<file path="src/rtl/serial_alu_responder_if.sv">
// Request/response bundle between the control unit (master) and the serial ALU (slave).
// The register file drives the operand lines on the master side.
interface serial_alu_responder_if #(
    parameter int WIDTH = 16
);
    logic             alu_start;
    logic             alu_op;
    logic             immediate;
    logic [WIDTH-1:0] rs1_data;
    logic [WIDTH-1:0] rs2_data;
    logic [WIDTH-1:0] sgnext_imm;
    logic [WIDTH-1:0] alu_result;
    logic             alu_done;
    logic             alu_busy;
    logic             flag_z;
    logic             flag_c;
    logic             flag_v;

    modport master (
        output alu_start, alu_op, immediate, rs1_data, rs2_data, sgnext_imm,
        input  alu_result, alu_done, alu_busy, flag_z, flag_c, flag_v
    );

    modport slave (
        input  alu_start, alu_op, immediate, rs1_data, rs2_data, sgnext_imm,
        output alu_result, alu_done, alu_busy, flag_z, flag_c, flag_v
    );
endinterface

</file>
<file path="src/rtl/serial_alu_responder.sv">
// Digit-serial add/sub ALU with a four-phase alu_start/alu_done handshake.
// Operands are latched at the request, then DIGIT bits are summed per cycle, LSB first.
module serial_alu_responder #(
    parameter int WIDTH = 16,
    parameter int DIGIT = 4
) (
    input  logic                  clk,
    input  logic                  reset,
    serial_alu_responder_if.slave bus
);
    localparam int N  = WIDTH / DIGIT;
    localparam int CW = (N > 1) ? $clog2(N) : 1;

    typedef enum logic [1:0] {
        IDLE,
        BUSY,
        DONE
    } state_t;

    state_t           state_q, state_d;
    logic [CW-1:0]    count_q, count_d;
    logic [WIDTH-1:0] a_q, a_d;
    logic [WIDTH-1:0] b_q, b_d;
    logic [WIDTH-1:0] sum_q, sum_d;
    logic [WIDTH-1:0] result_q, result_d;
    logic             carry_q, carry_d;
    logic             a_msb_q, a_msb_d;
    logic             b_msb_q, b_msb_d;
    logic             done_q, done_d;
    logic             busy_q, busy_d;
    logic             flag_z_q, flag_z_d;
    logic             flag_c_q, flag_c_d;
    logic             flag_v_q, flag_v_d;

    logic [WIDTH-1:0] b_sel;
    logic [WIDTH-1:0] b_eff;
    logic [DIGIT:0]   slice_sum;

    always_comb begin
        state_d   = state_q;
        count_d   = count_q;
        a_d       = a_q;
        b_d       = b_q;
        sum_d     = sum_q;
        result_d  = result_q;
        carry_d   = carry_q;
        a_msb_d   = a_msb_q;
        b_msb_d   = b_msb_q;
        done_d    = done_q;
        busy_d    = busy_q;
        flag_z_d  = flag_z_q;
        flag_c_d  = flag_c_q;
        flag_v_d  = flag_v_q;

        b_sel     = bus.immediate ? bus.sgnext_imm : bus.rs2_data;
        b_eff     = bus.alu_op ? ~b_sel : b_sel;
        slice_sum = {1'b0, a_q[DIGIT-1:0]} + {1'b0, b_q[DIGIT-1:0]} + {{DIGIT{1'b0}}, carry_q};

        case (state_q)
            IDLE: begin
                if (bus.alu_start) begin
                    a_d     = bus.rs1_data;
                    b_d     = b_eff;
                    a_msb_d = bus.rs1_data[WIDTH-1];
                    b_msb_d = b_eff[WIDTH-1];
                    carry_d = bus.alu_op;
                    count_d = '0;
                    sum_d   = '0;
                    busy_d  = 1'b1;
                    state_d = BUSY;
                end
            end
            BUSY: begin
                // Operands shift down so the active slice is always at bit 0; sums enter at the top.
                a_d     = a_q >> DIGIT;
                b_d     = b_q >> DIGIT;
                sum_d   = (sum_q >> DIGIT) | (WIDTH'(slice_sum[DIGIT-1:0]) << (WIDTH - DIGIT));
                carry_d = slice_sum[DIGIT];
                count_d = count_q + CW'(1);
                if (count_q == CW'(N - 1)) begin
                    result_d = sum_d;
                    flag_c_d = slice_sum[DIGIT];
                    flag_v_d = (a_msb_q == b_msb_q) && (sum_d[WIDTH-1] != a_msb_q);
                    flag_z_d = (sum_d == '0);
                    done_d   = 1'b1;
                    busy_d   = 1'b0;
                    count_d  = '0;
                    state_d  = DONE;
                end
            end
            DONE: begin
                if (!bus.alu_start) begin
                    done_d  = 1'b0;
                    state_d = IDLE;
                end
            end
            default: begin
                state_d = IDLE;
            end
        endcase
    end

    always_ff @(posedge clk or posedge reset) begin
        if (reset) begin
            state_q  <= IDLE;
            count_q  <= '0;
            a_q      <= '0;
            b_q      <= '0;
            sum_q    <= '0;
            result_q <= '0;
            carry_q  <= 1'b0;
            a_msb_q  <= 1'b0;
            b_msb_q  <= 1'b0;
            done_q   <= 1'b0;
            busy_q   <= 1'b0;
            flag_z_q <= 1'b0;
            flag_c_q <= 1'b0;
            flag_v_q <= 1'b0;
        end else begin
            state_q  <= state_d;
            count_q  <= count_d;
            a_q      <= a_d;
            b_q      <= b_d;
            sum_q    <= sum_d;
            result_q <= result_d;
            carry_q  <= carry_d;
            a_msb_q  <= a_msb_d;
            b_msb_q  <= b_msb_d;
            done_q   <= done_d;
            busy_q   <= busy_d;
            flag_z_q <= flag_z_d;
            flag_c_q <= flag_c_d;
            flag_v_q <= flag_v_d;
        end
    end

    assign bus.alu_result = result_q;
    assign bus.alu_done   = done_q;
    assign bus.alu_busy   = busy_q;
    assign bus.flag_z     = flag_z_q;
    assign bus.flag_c     = flag_c_q;
    assign bus.flag_v     = flag_v_q;
endmodule

</file>
<file path="src/flat_wrapper.sv">
// flat-port wrapper written by rule: the top's interface ports become plain ports
module serial_alu_responder_flat 
#(
    parameter int WIDTH = 16,
    parameter int DIGIT = 4
)
  (clk, reset, bus_alu_start, bus_alu_op, bus_immediate, bus_rs1_data, bus_rs2_data, bus_sgnext_imm, bus_alu_result, bus_alu_done, bus_alu_busy, bus_flag_z, bus_flag_c, bus_flag_v);
  serial_alu_responder_if #(.WIDTH(WIDTH)) bus_i ();
  input  logic clk;
  input  logic reset;
  input wire logic [$bits(bus_i.alu_start)-1:0] bus_alu_start;
  input wire logic [$bits(bus_i.alu_op)-1:0] bus_alu_op;
  input wire logic [$bits(bus_i.immediate)-1:0] bus_immediate;
  input wire logic [$bits(bus_i.rs1_data)-1:0] bus_rs1_data;
  input wire logic [$bits(bus_i.rs2_data)-1:0] bus_rs2_data;
  input wire logic [$bits(bus_i.sgnext_imm)-1:0] bus_sgnext_imm;
  output wire logic [$bits(bus_i.alu_result)-1:0] bus_alu_result;
  output wire logic [$bits(bus_i.alu_done)-1:0] bus_alu_done;
  output wire logic [$bits(bus_i.alu_busy)-1:0] bus_alu_busy;
  output wire logic [$bits(bus_i.flag_z)-1:0] bus_flag_z;
  output wire logic [$bits(bus_i.flag_c)-1:0] bus_flag_c;
  output wire logic [$bits(bus_i.flag_v)-1:0] bus_flag_v;
  assign bus_i.alu_start = bus_alu_start;
  assign bus_i.alu_op = bus_alu_op;
  assign bus_i.immediate = bus_immediate;
  assign bus_i.rs1_data = bus_rs1_data;
  assign bus_i.rs2_data = bus_rs2_data;
  assign bus_i.sgnext_imm = bus_sgnext_imm;
  assign bus_alu_result = bus_i.alu_result;
  assign bus_alu_done = bus_i.alu_done;
  assign bus_alu_busy = bus_i.alu_busy;
  assign bus_flag_z = bus_i.flag_z;
  assign bus_flag_c = bus_i.flag_c;
  assign bus_flag_v = bus_i.flag_v;
  serial_alu_responder #(.WIDTH(WIDTH), .DIGIT(DIGIT)) u_core (.clk(clk), .reset(reset), .bus(bus_i));
endmodule
</file>
<file path="config.mk">
export PLATFORM = ihp-sg13g2
export DESIGN_NAME = serial_alu_responder_flat
export DESIGN_NICKNAME = d
export VERILOG_FILES = /design/src/rtl/serial_alu_responder_if.sv /design/src/rtl/serial_alu_responder.sv /design/src/flat_wrapper.sv
export SDC_FILE = /design/constraint.sdc
export NUM_CORES = 1
export LEC_CHECK = 0
export BUFFER_PORTS_ARGS = -buffer_cell sg13g2_buf_4
export CAP_MARGIN = 20
export CORE_MARGIN = 24
export CORE_UTILIZATION = 50
export DETAILED_ROUTE_END_ITERATION = 8
export PLACE_DENSITY = 0.88
export SLEW_MARGIN = 20
export SYNTH_ARGS = -nofsm -noshare
export SYNTH_HDL_FRONTEND = slang
export SYNTH_SLANG_ARGS = --single-unit
export TNS_END_PERCENT = 20
</file>
<file path="constraint.sdc">
create_clock -name clk -period 1.4 [get_ports clk]
set_input_delay 0 -clock clk [delete_from_list [all_inputs] [get_ports clk]]
set_output_delay 0 -clock clk [all_outputs]
set_load 0.005 [all_outputs]
</file>
<file path="ihp-sg13g2_excerpts/config.mk">
# Some lines of ihp-sg13g2/config.mk
# A value set with ?= is a default, which the design's own settings replace.
export DONT_USE_CELLS += \
sg13g2_lgcp_1 \
sg13g2_sighold \
sg13g2_slgcp_1 \
sg13g2_dfrbp_2
export IO_PLACER_V ?= Metal2
export IO_PLACER_H ?= Metal3
export MIN_ROUTING_LAYER    ?= Metal2
export MAX_ROUTING_LAYER    ?= Metal5
</file>
<file path="ihp-sg13g2_excerpts/tech.lef">
# Some lines of ihp-sg13g2/lef/sg13g2_tech.lef
LAYER Metal1
  TYPE ROUTING ;
  DIRECTION HORIZONTAL ;
  PITCH 0.42 ;
  WIDTH 0.16 ;
END Metal1
LAYER Metal2
  TYPE ROUTING ;
  DIRECTION VERTICAL ;
  PITCH 0.48 ;
  WIDTH 0.20 ;
END Metal2
LAYER Metal3
  TYPE ROUTING ;
  DIRECTION HORIZONTAL ;
  PITCH 0.42 ;
  WIDTH 0.20 ;
END Metal3
LAYER Metal4
  TYPE ROUTING ;
  DIRECTION VERTICAL ;
  PITCH 0.48 ;
  WIDTH 0.20 ;
END Metal4
LAYER Metal5
  TYPE ROUTING ;
  DIRECTION HORIZONTAL ;
  PITCH 0.42 ;
  WIDTH 0.20 ;
END Metal5
# Some lines of ihp-sg13g2/lef/sg13g2_stdcell.lef
SITE CoreSite
  CLASS CORE ;
  SIZE 0.48 BY 3.78 ;
END CoreSite
</file>
<file path="ihp-sg13g2_excerpts/setRC.tcl">
# Some lines of ihp-sg13g2/setRC.tcl
# kohm/um and pF/um, for estimates until the routed wires are extracted.
set_layer_rc -layer Metal2 -resistance 2.53519E-03 -capacitance 1.69121E-04
set_layer_rc -layer Metal3 -resistance 1.54329E-03 -capacitance 1.82832E-04
set_layer_rc -layer Metal4 -resistance 6.31424E-04 -capacitance 1.66454E-04
set_layer_rc -layer Metal5 -resistance 6.84051E-04 -capacitance 8.57431E-05
set_wire_rc -signal -resistance 2.07259E-03 -capacitance 1.73072E-04
set_wire_rc -clock -resistance 2.48603E-03 -capacitance 1.44812E-04
</file>
<file path="ihp-sg13g2_excerpts/cells.lib">
/* An excerpt, not the whole library; the values are those that the flow read. It holds, for a
   selection of cell families, the type with the most instances after synthesis (run 1). Some cells
   of the worst setup path after synthesis (run 1) are included. Some of that path's arcs have their
   delay table, with only the index points near the path's slews and loads. Of an arc's conditions,
   only those that set its delay on the path are kept. Other cells, attributes and tables are
   omitted. */
/* ihp-sg13g2/lib/sg13g2_stdcell_typ_1p20V_25C.lib */
library (sg13g2_stdcell_typ_1p20V_25C) {
  delay_model : table_lookup;
  capacitive_load_unit (1,pf);
  leakage_power_unit : "1pW";
  time_unit : "1ns";
  voltage_unit : "1V";
  nom_temperature : 25;
  nom_voltage : 1.2;
  operating_conditions (sg13g2_stdcell_typ_1p20V_25C) {
    process : 1;
    temperature : 25;
    voltage : 1.2;
  }
  lu_table_template (TIMING_DELAY_7x7ds1) {
    variable_1 : input_net_transition;
    variable_2 : total_output_net_capacitance;
  }
  cell (sg13g2_a21o_1) {
    area : 12.7008;
    pin (X) {
      direction : "output";
      function : "((A1*A2)+B1)";
      timing () {
        related_pin : "A2";
        timing_sense : positive_unate;
        timing_type : combinational;
        when : "!B1";
        cell_rise (TIMING_DELAY_7x7ds1) {
          index_1 ("0.0186, 0.0966, 0.174");
          index_2 ("0.001, 0.0234");
          values ( \
            "0.0846909, 0.155278", \
            "0.117911, 0.188922", \
            "0.142171, 0.214277" \
          );
        }
      }
    }
    pin (A1) {
      direction : "input";
      capacitance : 0.00271758;
      rise_capacitance : 0.00270998;
      fall_capacitance : 0.00272519;
    }
    pin (A2) {
      direction : "input";
      capacitance : 0.00280734;
      rise_capacitance : 0.00285139;
      fall_capacitance : 0.00276328;
    }
    pin (B1) {
      direction : "input";
      capacitance : 0.00263163;
      rise_capacitance : 0.00269596;
      fall_capacitance : 0.00256731;
    }
  }
  cell (sg13g2_a21oi_1) {
    area : 9.072;
    cell_leakage_power : 114.477;
    pin (Y) {
      direction : "output";
      function : "!((A1*A2)+B1)";
    }
    pin (A1) {
      direction : "input";
      capacitance : 0.00301392;
      rise_capacitance : 0.00298592;
      fall_capacitance : 0.00304192;
    }
    pin (A2) {
      direction : "input";
      capacitance : 0.00304949;
      rise_capacitance : 0.00309582;
      fall_capacitance : 0.00300316;
    }
    pin (B1) {
      direction : "input";
      capacitance : 0.00287829;
      rise_capacitance : 0.0029488;
      fall_capacitance : 0.00280779;
    }
  }
  cell (sg13g2_a22oi_1) {
    area : 10.8486;
    pin (Y) {
      direction : "output";
      function : "!((A1*A2)+(B1*B2))";
      timing () {
        related_pin : "A1";
        timing_sense : negative_unate;
        timing_type : combinational;
        when : "(A2 * B1)";
        cell_fall (TIMING_DELAY_7x7ds1) {
          index_1 ("0.0186, 0.0966");
          index_2 ("0.001, 0.0234");
          values ( \
            "0.0444888, 0.13967", \
            "0.0760862, 0.181709" \
          );
        }
      }
    }
    pin (A1) {
      direction : "input";
      capacitance : 0.00310361;
      rise_capacitance : 0.00308057;
      fall_capacitance : 0.00312665;
    }
    pin (A2) {
      direction : "input";
      capacitance : 0.00309569;
      rise_capacitance : 0.00314706;
      fall_capacitance : 0.00304433;
    }
    pin (B1) {
      direction : "input";
      capacitance : 0.00303787;
      rise_capacitance : 0.00317505;
      fall_capacitance : 0.0029007;
    }
    pin (B2) {
      direction : "input";
      capacitance : 0.00301539;
      rise_capacitance : 0.00307879;
      fall_capacitance : 0.002952;
    }
  }
  cell (sg13g2_dfrbpq_1) {
    area : 48.9888;
    cell_leakage_power : 510.516;
    pin (Q) {
      direction : "output";
      function : "IQ";
      timing () {
        related_pin : "CLK";
        timing_sense : non_unate;
        timing_type : rising_edge;
        cell_fall (TIMING_DELAY_7x7ds1) {
          index_1 ("0.0186, 0.0966, 0.174");
          index_2 ("0.001, 0.0234");
          values ( \
            "0.154285, 0.209118", \
            "0.191894, 0.246853", \
            "0.217177, 0.272107" \
          );
        }
      }
    }
    pin (CLK) {
      direction : "input";
      capacitance : 0.00276968;
      rise_capacitance : 0.00296935;
      fall_capacitance : 0.00253673;
    }
    pin (D) {
      direction : "input";
      capacitance : 0.00141962;
      rise_capacitance : 0.00140953;
      fall_capacitance : 0.00142972;
    }
    pin (RESET_B) {
      direction : "input";
      capacitance : 0.00508666;
      rise_capacitance : 0.00509659;
      fall_capacitance : 0.00507838;
    }
    ff (IQ,IQN) {
      clear : "RESET_B'";
      clocked_on : "CLK";
      next_state : "D";
    }
  }
  cell (sg13g2_mux2_1) {
    area : 18.144;
    cell_leakage_power : 246.339;
    pin (X) {
      direction : "output";
      function : "(!S*A0)+(S*A1)";
    }
    pin (A0) {
      direction : "input";
      capacitance : 0.00278055;
      rise_capacitance : 0.00282301;
      fall_capacitance : 0.00273808;
    }
    pin (A1) {
      direction : "input";
      capacitance : 0.00288461;
      rise_capacitance : 0.0029269;
      fall_capacitance : 0.00284232;
    }
    pin (S) {
      direction : "input";
      capacitance : 0.00505031;
      rise_capacitance : 0.00509659;
      fall_capacitance : 0.00500403;
    }
  }
  cell (sg13g2_nand2_1) {
    area : 7.2576;
    cell_leakage_power : 81.2456;
    pin (Y) {
      direction : "output";
      function : "!(A*B)";
    }
    pin (A) {
      direction : "input";
      capacitance : 0.00288593;
      rise_capacitance : 0.00292764;
      fall_capacitance : 0.00284422;
    }
    pin (B) {
      direction : "input";
      capacitance : 0.00297812;
      rise_capacitance : 0.00309603;
      fall_capacitance : 0.0028602;
    }
  }
  cell (sg13g2_nand3_1) {
    area : 9.072;
    pin (Y) {
      direction : "output";
      function : "!(A*B*C)";
      timing () {
        related_pin : "C";
        timing_sense : negative_unate;
        timing_type : combinational;
        cell_rise (TIMING_DELAY_7x7ds1) {
          index_1 ("0.0186, 0.0966");
          index_2 ("0.001, 0.0234, 0.039");
          values ( \
            "0.0313866, 0.0958941, 0.139441", \
            "0.0617536, 0.139592, 0.184045" \
          );
        }
      }
    }
    pin (A) {
      direction : "input";
      capacitance : 0.00287977;
      rise_capacitance : 0.00291574;
      fall_capacitance : 0.0028438;
    }
    pin (B) {
      direction : "input";
      capacitance : 0.00300949;
      rise_capacitance : 0.00311491;
      fall_capacitance : 0.00290407;
    }
    pin (C) {
      direction : "input";
      capacitance : 0.00297917;
      rise_capacitance : 0.00310025;
      fall_capacitance : 0.00285809;
    }
  }
  cell (sg13g2_o21ai_1) {
    area : 9.072;
    cell_leakage_power : 126.64;
    pin (Y) {
      direction : "output";
      function : "!((A1+A2)*B1)";
      timing () {
        related_pin : "A1";
        timing_sense : negative_unate;
        timing_type : combinational;
        cell_rise (TIMING_DELAY_7x7ds1) {
          index_1 ("0.0186, 0.0966, 0.174");
          index_2 ("0.001, 0.0234");
          values ( \
            "0.0668415, 0.223627", \
            "0.0953483, 0.256032", \
            "0.113884, 0.283765" \
          );
        }
      }
    }
    pin (A1) {
      direction : "input";
      capacitance : 0.00337155;
      rise_capacitance : 0.00346418;
      fall_capacitance : 0.00327892;
    }
    pin (A2) {
      direction : "input";
      capacitance : 0.0033406;
      rise_capacitance : 0.00352754;
      fall_capacitance : 0.00315366;
    }
    pin (B1) {
      direction : "input";
      capacitance : 0.00320963;
      rise_capacitance : 0.00329962;
      fall_capacitance : 0.00311964;
    }
  }
  cell (sg13g2_or4_1) {
    area : 14.5152;
    pin (X) {
      direction : "output";
      function : "(A+B+C+D)";
      timing () {
        related_pin : "D";
        timing_sense : positive_unate;
        timing_type : combinational;
        cell_fall (TIMING_DELAY_7x7ds1) {
          index_1 ("0.0966, 0.174, 0.3294");
          index_2 ("0.001, 0.0234");
          values ( \
            "0.166576, 0.253652", \
            "0.190548, 0.278023", \
            "0.228767, 0.317814" \
          );
        }
      }
    }
    pin (A) {
      direction : "input";
      capacitance : 0.00258785;
      rise_capacitance : 0.00260102;
      fall_capacitance : 0.00257468;
    }
    pin (B) {
      direction : "input";
      capacitance : 0.00249715;
      rise_capacitance : 0.00253225;
      fall_capacitance : 0.00246206;
    }
    pin (C) {
      direction : "input";
      capacitance : 0.00246439;
      rise_capacitance : 0.00251537;
      fall_capacitance : 0.00241342;
    }
    pin (D) {
      direction : "input";
      capacitance : 0.00238229;
      rise_capacitance : 0.00248657;
      fall_capacitance : 0.00227801;
    }
  }
  cell (sg13g2_xnor2_1) {
    area : 14.5152;
    pin (Y) {
      direction : "output";
      function : "!(A^B)";
      timing () {
        related_pin : "A";
        timing_sense : positive_unate;
        timing_type : combinational;
        when : "B";
        cell_fall (TIMING_DELAY_7x7ds1) {
          index_1 ("0.0186, 0.0966");
          index_2 ("0.001, 0.0234");
          values ( \
            "0.071193, 0.16795", \
            "0.106734, 0.203694" \
          );
        }
      }
    }
    pin (A) {
      direction : "input";
      capacitance : 0.00562179;
      rise_capacitance : 0.00565498;
      fall_capacitance : 0.0055886;
    }
    pin (B) {
      direction : "input";
      capacitance : 0.00508831;
      rise_capacitance : 0.00510961;
      fall_capacitance : 0.00506701;
    }
  }
}
</file>
* Cells and area after synthesis (run 1), for the excerpt's cell types
** Instances and area
- dfrbpq_1 :: count 72, area of all instances 3527.2 sq um
- o21ai_1 :: count 38, area of all instances 344.7 sq um
- nand2_1 :: count 35, area of all instances 254.0 sq um
- mux2_1 :: count 33, area of all instances 598.8 sq um
- a21oi_1 :: count 28, area of all instances 254.0 sq um
- xnor2_1 :: count 22, area of all instances 319.3 sq um
- a22oi_1 :: count 17, area of all instances 184.4 sq um
- a21o_1 :: count 6, area of all instances 76.2 sq um
- nand3_1 :: count 4, area of all instances 36.3 sq um
- or4_1 :: count 1, area of all instances 14.5 sq um
- other types (13) :: count 89, area of all instances 711.2 sq um
- total :: count 345, area of all instances 6320.7 sq um

* Cell delays on the worst setup path before layout (run 1)
Ideal clock, no wire load.
** Start of the path
- Path kind :: register -> register
- Launch clock arrival :: 0.0000 ns
** Arc by arc
- dfrbpq_1 :: arc CLK to Q, edges rise to fall, input transition 0.0000 ns, load 0.0177 pF, arc delay 0.1861 ns
- o21ai_1 :: arc A1 to Y, edges fall to rise, input transition 0.0623 ns, load 0.0116 pF, arc delay 0.1584 ns
- a21o_1 :: arc A2 to X, edges rise to rise, input transition 0.1528 ns, load 0.0031 pF, arc delay 0.1422 ns
- a22oi_1 :: arc A1 to Y, edges rise to fall, input transition 0.0310 ns, load 0.0086 pF, arc delay 0.0823 ns
- xnor2_1 :: arc A to Y, edges fall to fall, input transition 0.0781 ns, load 0.0144 pF, arc delay 0.1562 ns
- or4_1 :: arc D to X, edges fall to fall, input transition 0.1082 ns, load 0.0029 pF, arc delay 0.1774 ns
- nand3_1 :: arc C to Y, edges fall to rise, input transition 0.0420 ns, load 0.0014 pF, arc delay 0.0417 ns
** End of the path
- Arrival time :: 0.9443 ns
- Data required time :: 1.2794 ns
- Path slack :: 0.3350 ns

==> results.cfg, run 1 <==
[status]
status = complete, but fails checks
violations = fanout limit

[die]
die_w_um = 160
start_util_pct = 51.3
io_pins = 74
core_area_um2 = 12300
n_tap_cell = 0
fp.dieArea_um2 = 25700
num_rows = 29
die_h_um = 160

[cts]
cts_made_buffers = 17
cts_tree = done
cts.sinks = 72
clockBufferDepth = 2
clock_latency_ns = 0.33
htree_levels = 4
root_buffer = buf_4
clk_pin_slew_worst_paths_ns = 0.03
postCtsSetupBuffers = 0

[setup_path]
reg2reg_slack_ns = 0.10
crit_required_ns = 1.61
cp_max_fo = 8
worstSetupPathType = reg2reg
critPathArrivalTime_ns = 1.50
cp-end-kind = flop
startpoint_type = flop
r2r.worst_path.cells = 7

[grt]
grt_pass1_vias = 2890
antenna_found_initial = 0
grt_max_degree = 17
grt_pass1_wl_um = 19700
grt_usage_pct = 6.80
gr-total-overflow = 0

[sta]
post-route-min-period_ns = 1.30
setup_tns_ns = 0
finalHoldViolCount = 0
finalMaxSlewViolations = 0
period_share_pct = 92.6
finalSetupViolCount = 0
skew_ns = 0.00434
tightest_slew_ns = 0.287
drv_fanout = 1
max_freq_mhz = 771
rsz0062_at_grt = false
max_slew_margin_pct = 88.6

[layout]
nets = 541
multi_input_area_um2 = 2520
num-fill-cells = 542
seqCellArea_um2 = 3530
final_cell_mix = 75 x buf_4, 72 x dfrbpq_1, 44 x buf_1, 38 x o21ai_1, 35 x nand2_1
drive_above_1_share_pct = 19.2
antenna_cells = 0
instances_no_fill = 494
fin_area_um2 = 8430
area_growth_pct = 33.3
final_common_cell = buf_4

[detailed_routing]
wirelength_um = 12500
metal4RoutedLength_um = 325
ant_nets = 0
vias = 2835
metal3_length_um = 4770
drtPass1Iterations = 4
drc = 0
drt-wirelength-per-cell_um = 25.3
drt_iter0_drc = 225
avgViaCountPerCell = 5.74
metal2_length_um = 7370

[synth]
yosys-top-cells-area = dfrbpq_1 56%, mux2_1 9.5%, o21ai_1 5.5%
synthCells = 345
yosys_warnings = 1
synth_nets = 398
netlist_area_um2 = 6320
yosysTopAreaCell = dfrbpq_1
synth_top_area_share_pct = 55.8
synth_cell_types = 23
avgSynthCellArea_um2 = 18.3
ys_seq_area_share_pct = 55.8
ys_ff_latch = 72

[worst_hold_path]
holdCritPathClass = in2reg
min_delay_path_depth = 6

[power]
total_power_mw = 8.42
ir_worst_vdd_v = 0.0107
power.leakage_nw = 318
power_density_nw_per_um2 = 999

[placed_design]
place_inst = 444
place_area_um2 = 7580
hpwl_um = 9700
place_congestion = 0.504
port_buffers = 73

[run]
maxCapViolations = 0
layer usage:
metal | up-vias | global-route usage (%) | share of wire, %
Metal1 | 1531 | - | -
Metal2 | 1240 | 19.0 | 59
Metal3 | 62 | 9.29 | 38
Metal4 | 2 | 0 | 2.6
Metal5 | - | 0 | 0.11
flip-flops by register name (all words and copies together), names as in the netlist:
name and count:
u_core.a_q 16, u_core.state_q 2, u_core.bus.alu_busy 1, u_core.bus.flag_z 1, u_core.bus.flag_c 1, u_core.bus.alu_result 16
u_core.sum_q 12, u_core.bus.flag_v 1, u_core.count_q 2, u_core.carry_q 1, u_core.bus.alu_done 1, u_core.b_q 16
u_core.b_msb_q 1, u_core.a_msb_q 1
worst max-delay path: stages (launching register included):
cell      delay [ns]
dfrbpq_1        0.24
nor2b_1         0.18
buf_1           0.20
buf_1           0.16
buf_1           0.16
nor2_1          0.06
a21oi_1         0.10
o21ai_1         0.08
final timing paths:
kind	start	end
max	u_core.state_q[0]	u_core.b_q[11]
min	bus_sgnext_imm[5]	u_core.b_q[5]
max reg2reg	u_core.state_q[0]	u_core.b_q[11]
min reg2reg	u_core.a_q[9]	u_core.a_q[9]
max in group asynchronous	reset	u_core.a_q[8]
min in group asynchronous	reset	u_core.sum_q[4]
timing repair:
action / CTS / global route
hold buffers: 25 / 0
hold endpoints to repair: 24 / 0
gates resized for setup: 0 / 0
synth_stat cells:
cell       n
xnor2_1   22
xor2_1     2
nand2_1   35
nand4_1    2
and2_1    13
nor4_1     3
dfrbpq_1  72
and3_1     2
or4_1      1
nand2b_1   2
nor3_1     1
o21ai_1   38
mux2_1    33
nand3_1    4
nor2b_1    4
a21o_1     6
a21oi_1   28
nor2_1    18
or2_1      2
buf_2      8
buf_1     14
inv_1     18
a22oi_1   17
final cells by class:
type / count / area share (%)
Inverter: 18 / 1.18
Clock inverter: 8 / 0.517
Clock buffer: 17 / 4.65
Multi-Input combinational cell: 233 / 29.9
Timing Repair Buffer: 146 / 21.9
Sequential cell: 72 / 41.9
where the power goes:
part	switching, mW	total (mW)	internal (mW)
Combinational	1.30	2.58	1.28
Clock	0.539	1.42	0.877
Sequential	0.402	4.43	4.02
Total	2.24	8.42	6.18
cell families after synthesis:
kind of cell	share of synthesized area (%)
XOR/XNOR	5.51
AO/OA/AOI/OAI	13.6
buffers and inverters	4.31
multiplexers	9.47
flip-flops	55.8
AND/OR/NAND/NOR	11.3
per-stage QoR:
step / util, % / setup WS, ns / hold WS, ns
floorplan: - / 0.335 / 0.111
global placement: 61.6 / 0.252 / 0.179
detailed placement: 61.6 / 0.156 / 0.184
CTS: 68.4 / 0.137 / 0.0545
global route: 68.4 / 0.0447 / 0.0717
finish: 68.4 / 0.104 / 0.0680
Power figures use the tool's default switching activity.
==> run 2: changes to the inputs <==
--- a/config.mk
+++ b/config.mk
@@ -10,8 +10,9 @@
 export CORE_MARGIN = 24
 export CORE_UTILIZATION = 50
 export DETAILED_ROUTE_END_ITERATION = 8
+export MAX_ROUTING_LAYER = Metal4
 export PLACE_DENSITY = 0.88
-export SLEW_MARGIN = 20
+export SLEW_MARGIN = 25
 export SYNTH_ARGS = -nofsm -noshare
 export SYNTH_HDL_FRONTEND = slang
 export SYNTH_SLANG_ARGS = --single-unit
==> results.cfg, run 2 (synthesis gave the netlist of run 1 again) <==
[power]
combinationalPowerShare_pct = 30.6
internal-power_mw = 6.18
clockPowerShare_pct = 16.8
power.leakage_nw = 318
switchingPower_mw = 2.24
swShare_pct = 26.6
seq_power_share_pct = 52.6
power_density_nw_per_um2 = 999
ir_worst_vdd_v = 0.0108

[cts]
cts.sinks = 72
clockBufferDepth = 2
root_buffer = buf_4
htree_levels = 4
cts_resized = 0
hold_buffers = 25
postCtsSetupBuffers = 0
cts_tree = done
clock_latency_ns = 0.33
clk_pin_slew_worst_paths_ns = 0.03
cts_made_buffers = 17

[layout]
final_cell_mix = 75 x buf_4, 72 x dfrbpq_1, 44 x buf_1, 38 x o21ai_1, 35 x nand2_1
multi_input_area_um2 = 2520
area_growth_pct = 33.3
final_common_cell = buf_4
drive_above_1_share_pct = 19.2
seqCellArea_um2 = 3530
num-fill-cells = 542
nets = 541
antenna_cells = 0

[sta]
drv_fanout = 1
post-route-min-period_ns = 1.27
max_freq_mhz = 786
period_share_pct = 90.9
finalMaxSlewViolations = 0
skew_ns = 0.00373
timing.final.ws_setup_ns = 0.127
max_slew_margin_pct = 88.9
rsz0062_at_grt = false
finalSetupViolCount = 0
finalHoldViolCount = 0
tightest_slew_ns = 0.279
setup_tns_ns = 0

[grt]
antenna_found_initial = 0
grt_usage_pct = 9.42
grt_max_degree = 17
grt_pass1_vias = 2916
grt_pass1_wl_um = 19800
gr-total-overflow = 0

[setup_path]
timing.rr.end = u_core.b_q[11]
startpoint_type = flop
worstSetupPathType = reg2reg
r2r.worst_path.cells = 7
worstSetupStartpoint = u_core.state_q[0]
timing.rr.start = u_core.state_q[0]
cp-end-kind = flop
critPathCapture = u_core.b_q[11]
reg2reg_slack_ns = 0.13
cp_max_fo = 8
critPathArrivalTime_ns = 1.48
crit_required_ns = 1.61

[detailed_routing]
ant_nets = 0
drt_iter0_drc = 243
drtPass1Iterations = 4
drt-wirelength-per-cell_um = 25.3
avgViaCountPerCell = 5.74
wirelength_um = 12500
vias = 2834
drc = 0

[status]
status = complete, but fails checks
violations = fanout limit

[placed_design]
place_congestion = 0.622
hpwl_um = 9700
pre_cts_ws_ns = 0.156
port_buffers = 73

[die]
core_area_um2 = 12300
die_w_um = 160
num_rows = 29
start_util_pct = 51.3
io_pins = 74
die_h_um = 160
n_tap_cell = 0
fp.dieArea_um2 = 25700

[run]
maxCapViolations = 0

[worst_hold_path]
holdCritPathClass = in2reg
## run 2: cell counts in the layout (fill, tap and decap cells not counted)
Identical to the previous run, type by type.
## run 2: area by class of cell
class                      count  area share, %
sequential                    72           41.9
clock inverter                 8          0.517
clock buffer                  17           4.65
timing repair buffer         146           21.9
multi-input combinational    233           29.9
inverter                      18           1.18
## run 2: metrics by stage
step / total power, mW / area (µm²) / util [%] / instances / hold slack, ns
final: 8.42 / 8430 / 68.4 / 494 / 0.0688
after global routing: 8.91 / 8430 / 68.4 / 494 / 0.0702
after CTS: 8.46 / 8430 / 68.4 / 494 / 0.0545
after detailed placement: 6.96 / 7580 / 61.6 / 444 / 0.184
after global placement: 6.82 / 7580 / 61.6 / 444 / 0.179
after floorplan: 5.97 / 6320 / - / 345 / 0.111
## run 2: critical path, cell delays in order, from the launching register on
cell	delay, ns
dfrbpq_1	0.24
nor2b_1	0.18
buf_1	0.18
buf_1	0.16
buf_1	0.15
nor2_1	0.06
a21oi_1	0.10
o21ai_1	0.07
## run 2: power groups by stage
stage / clock network [mW] / logic [mW] / registers [mW]
after floorplan: 0 / 1.64 / 4.32
after global placement: 0 / 2.40 / 4.42
after detailed placement: 0 / 2.50 / 4.46
after CTS: 1.44 / 2.58 / 4.43
after global routing: 1.54 / 2.87 / 4.51
final: 1.42 / 2.57 / 4.43
## run 2: metal layers
| metal | track usage (%) | wire, µm | vias to the layer above | share of wire (%) |
|---|---|---|---|---|
| Metal5 | - | 0 | - | 0 |
| Metal4 | 0 | 296 | 0 | 2.4 |
| Metal3 | 9.38 | 4810 | 54 | 39 |
| Metal2 | 18.9 | 7390 | 1249 | 59 |
| Metal1 | - | - | 1531 | - |
## run 2: worst min path at each step
stage / startpoint / end / slack [ns] / depth (start not counted)
global placement: bus_rs1_data[13] / u_core.a_q[13] / 0.18 / 3
global route: bus_sgnext_imm[10] / u_core.b_q[10] / 0.07 / 6
CTS: bus_sgnext_imm[5] / u_core.b_q[5] / 0.05 / 6
detailed placement: bus_rs1_data[13] / u_core.a_q[13] / 0.18 / 3
floorplan: bus_rs1_data[12] / u_core.a_q[12] / 0.11 / 2
finish: bus_sgnext_imm[5] / u_core.b_q[5] / 0.07 / 6
==> run 3: changes to the inputs <==
--- a/config.mk
+++ b/config.mk
@@ -12,6 +12,7 @@
 export DETAILED_ROUTE_END_ITERATION = 8
 export MAX_ROUTING_LAYER = Metal4
 export PLACE_DENSITY = 0.88
+export RECOVER_POWER = 50
 export SLEW_MARGIN = 25
 export SYNTH_ARGS = -nofsm -noshare
 export SYNTH_HDL_FRONTEND = slang
==> constraint.sdc (replaced) <==
create_clock -name clk -period 1.4 [get_ports clk]
set_input_delay 0 -clock clk [delete_from_list [all_inputs] [get_ports clk]]
set_output_delay 0 -clock clk [all_outputs]
set_load 0.1 [all_outputs]
==> results.cfg, run 3 (synthesis gave the netlist of run 1 again) <==
[grt]
grt_pass1_vias = 2916
grt_pass1_wl_um = 19800
grt_usage_pct = 9.42
gr-total-overflow = 0
antenna_found_initial = 0
grt_max_degree = 17

[placed_design]
place_area_um2 = 7580
port_buffers = 73
hpwl_um = 9700
place_inst = 444
place_congestion = 0.622

[setup_path]
crit_required_ns = 1.61
reg2reg_slack_ns = 0.13
path_common_cell = buf_1
critPathArrivalTime_ns = 1.48
startpoint_type = flop
cpMaxStageDelayCell = dfrbpq_1
critPathBufInv = 3
cp_max_fo = 8
crit_chain = nor2b_1 > buf_1 > buf_1 > buf_1 > nor2_1 > a21oi_1 > o21ai_1
cp_top_family = buffers and inverters
slowest_delay_ns = 0.24
worstSetupPathType = reg2reg
cp-end-kind = flop

[layout]
final_common_cell = dfrbpq_1
nets = 541
area_growth_pct = 30.9
post-route-util_pct = 67.2
final_cell_mix = 72 x dfrbpq_1, 65 x buf_1, 53 x buf_4, 38 x o21ai_1, 35 x nand2_1
seqCellArea_um2 = 3530
fin_area_um2 = 8270
instances_no_fill = 494
antenna_cells = 0
drive_above_1_share_pct = 14.6
multi_input_area_um2 = 2520
num-fill-cells = 558

[run]
maxCapViolations = 0

[cts]
root_buffer = buf_4
clk_pin_slew_worst_paths_ns = 0.03
cts_tree = done
clockBufferDepth = 2
postCtsSetupBuffers = 0
htree_levels = 4
cts_resized = 0
clock_latency_ns = 0.33
cts.sinks = 72
cts_made_buffers = 17

[detailed_routing]
drt_iter0_drc = 242
drt-wirelength-per-cell_um = 25.2
avgViaCountPerCell = 5.72
wirelength_um = 12500
vias = 2827
drc = 0
ant_nets = 0
drtPass1Iterations = 4

[sta]
rsz0062_at_grt = false
finalHoldViolCount = 0
post-route-min-period_ns = 1.27
finalSetupViolCount = 0
drv_fanout = 1
finalMaxSlewViolations = 0
setup_tns_ns = 0
skew_ns = 0.00373
max_slew_margin_pct = 82.8
max_freq_mhz = 784
period_share_pct = 91.1
tightest_slew_ns = 0.431

[die]
die_w_um = 160
core_area_um2 = 12300
die_h_um = 160
n_tap_cell = 0
io_pins = 74
start_util_pct = 51.3
num_rows = 29
fp.dieArea_um2 = 25700

[status]
violations = fanout limit
status = complete, but fails checks

[power]
power_density_nw_per_um2 = 1090
ir_worst_vdd_v = 0.0142
power.leakage_nw = 323

[worst_hold_path]
holdCritPathClass = in2reg
==> run 3: metrics by stage <==
step,hold slack (ns),setup slack (ns),total power [mW]
2_1_floorplan,0.111,0.335,6.77
3_3_place_gp,0.179,0.252,7.63
3_5_place_dp,0.184,0.156,7.78
4_1_cts,0.0545,0.137,9.28
5_1_grt,0.0702,0.0450,9.56
6_report,0.0701,0.125,9.06
==> run 3: cell type report <==
cell class	count	share of cell area (%)
flip-flops and latches	72	42.6
multi-input cells	233	30.5
repair buffers	146	20.4
clock buffers	17	4.74
inverters	18	1.18
clock inverters	8	0.526
==> run 3: final timing paths <==
path | endpoint | depth (start not counted) | startpoint
hold / removal | u_core.b_q[5] | 6 | bus_sgnext_imm[5]
setup reg to reg | u_core.b_q[11] | 7 | u_core.state_q[0]
min in group asynchronous | u_core.sum_q[4] | 3 | reset
setup / recovery | u_core.b_q[11] | 7 | u_core.state_q[0]
max in group asynchronous | u_core.a_q[8] | 5 | reset
hold reg to reg | u_core.b_q[13] | 2 | u_core.b_q[13]
==> run 3: worst min-delay path, cell delays in order <==
cell and delay, ns:
buf_4 0.06, mux2_1 0.09, xnor2_1 0.07, nor2_1 0.04, a21oi_1 0.05, o21ai_1 0.05
==> run 3: report_power, final <==
| part | switching, mW | internal (mW) | total (mW) |
|---|---|---|---|
| combinational | 2.09 | 1.14 | 3.23 |
| sequential | 0.391 | 4.02 | 4.41 |
| clock | 0.538 | 0.876 | 1.41 |
==> run 3: routing by layer <==
layer	vias to the layer above	GRT usage, %	share of wire (%)	wire [µm]
Metal1	1531	-	-	-
Metal2	1243	18.9	59	7390
Metal3	53	9.38	38	4790
Metal4	0	0	2.3	283
Metal5	-	-	0	0
==> run 3: repair_timing <==
action,4_1_cts,5_1_grt
setup endpoints to repair,0,0
hold buffers,25,0
hold endpoints to repair,24,0
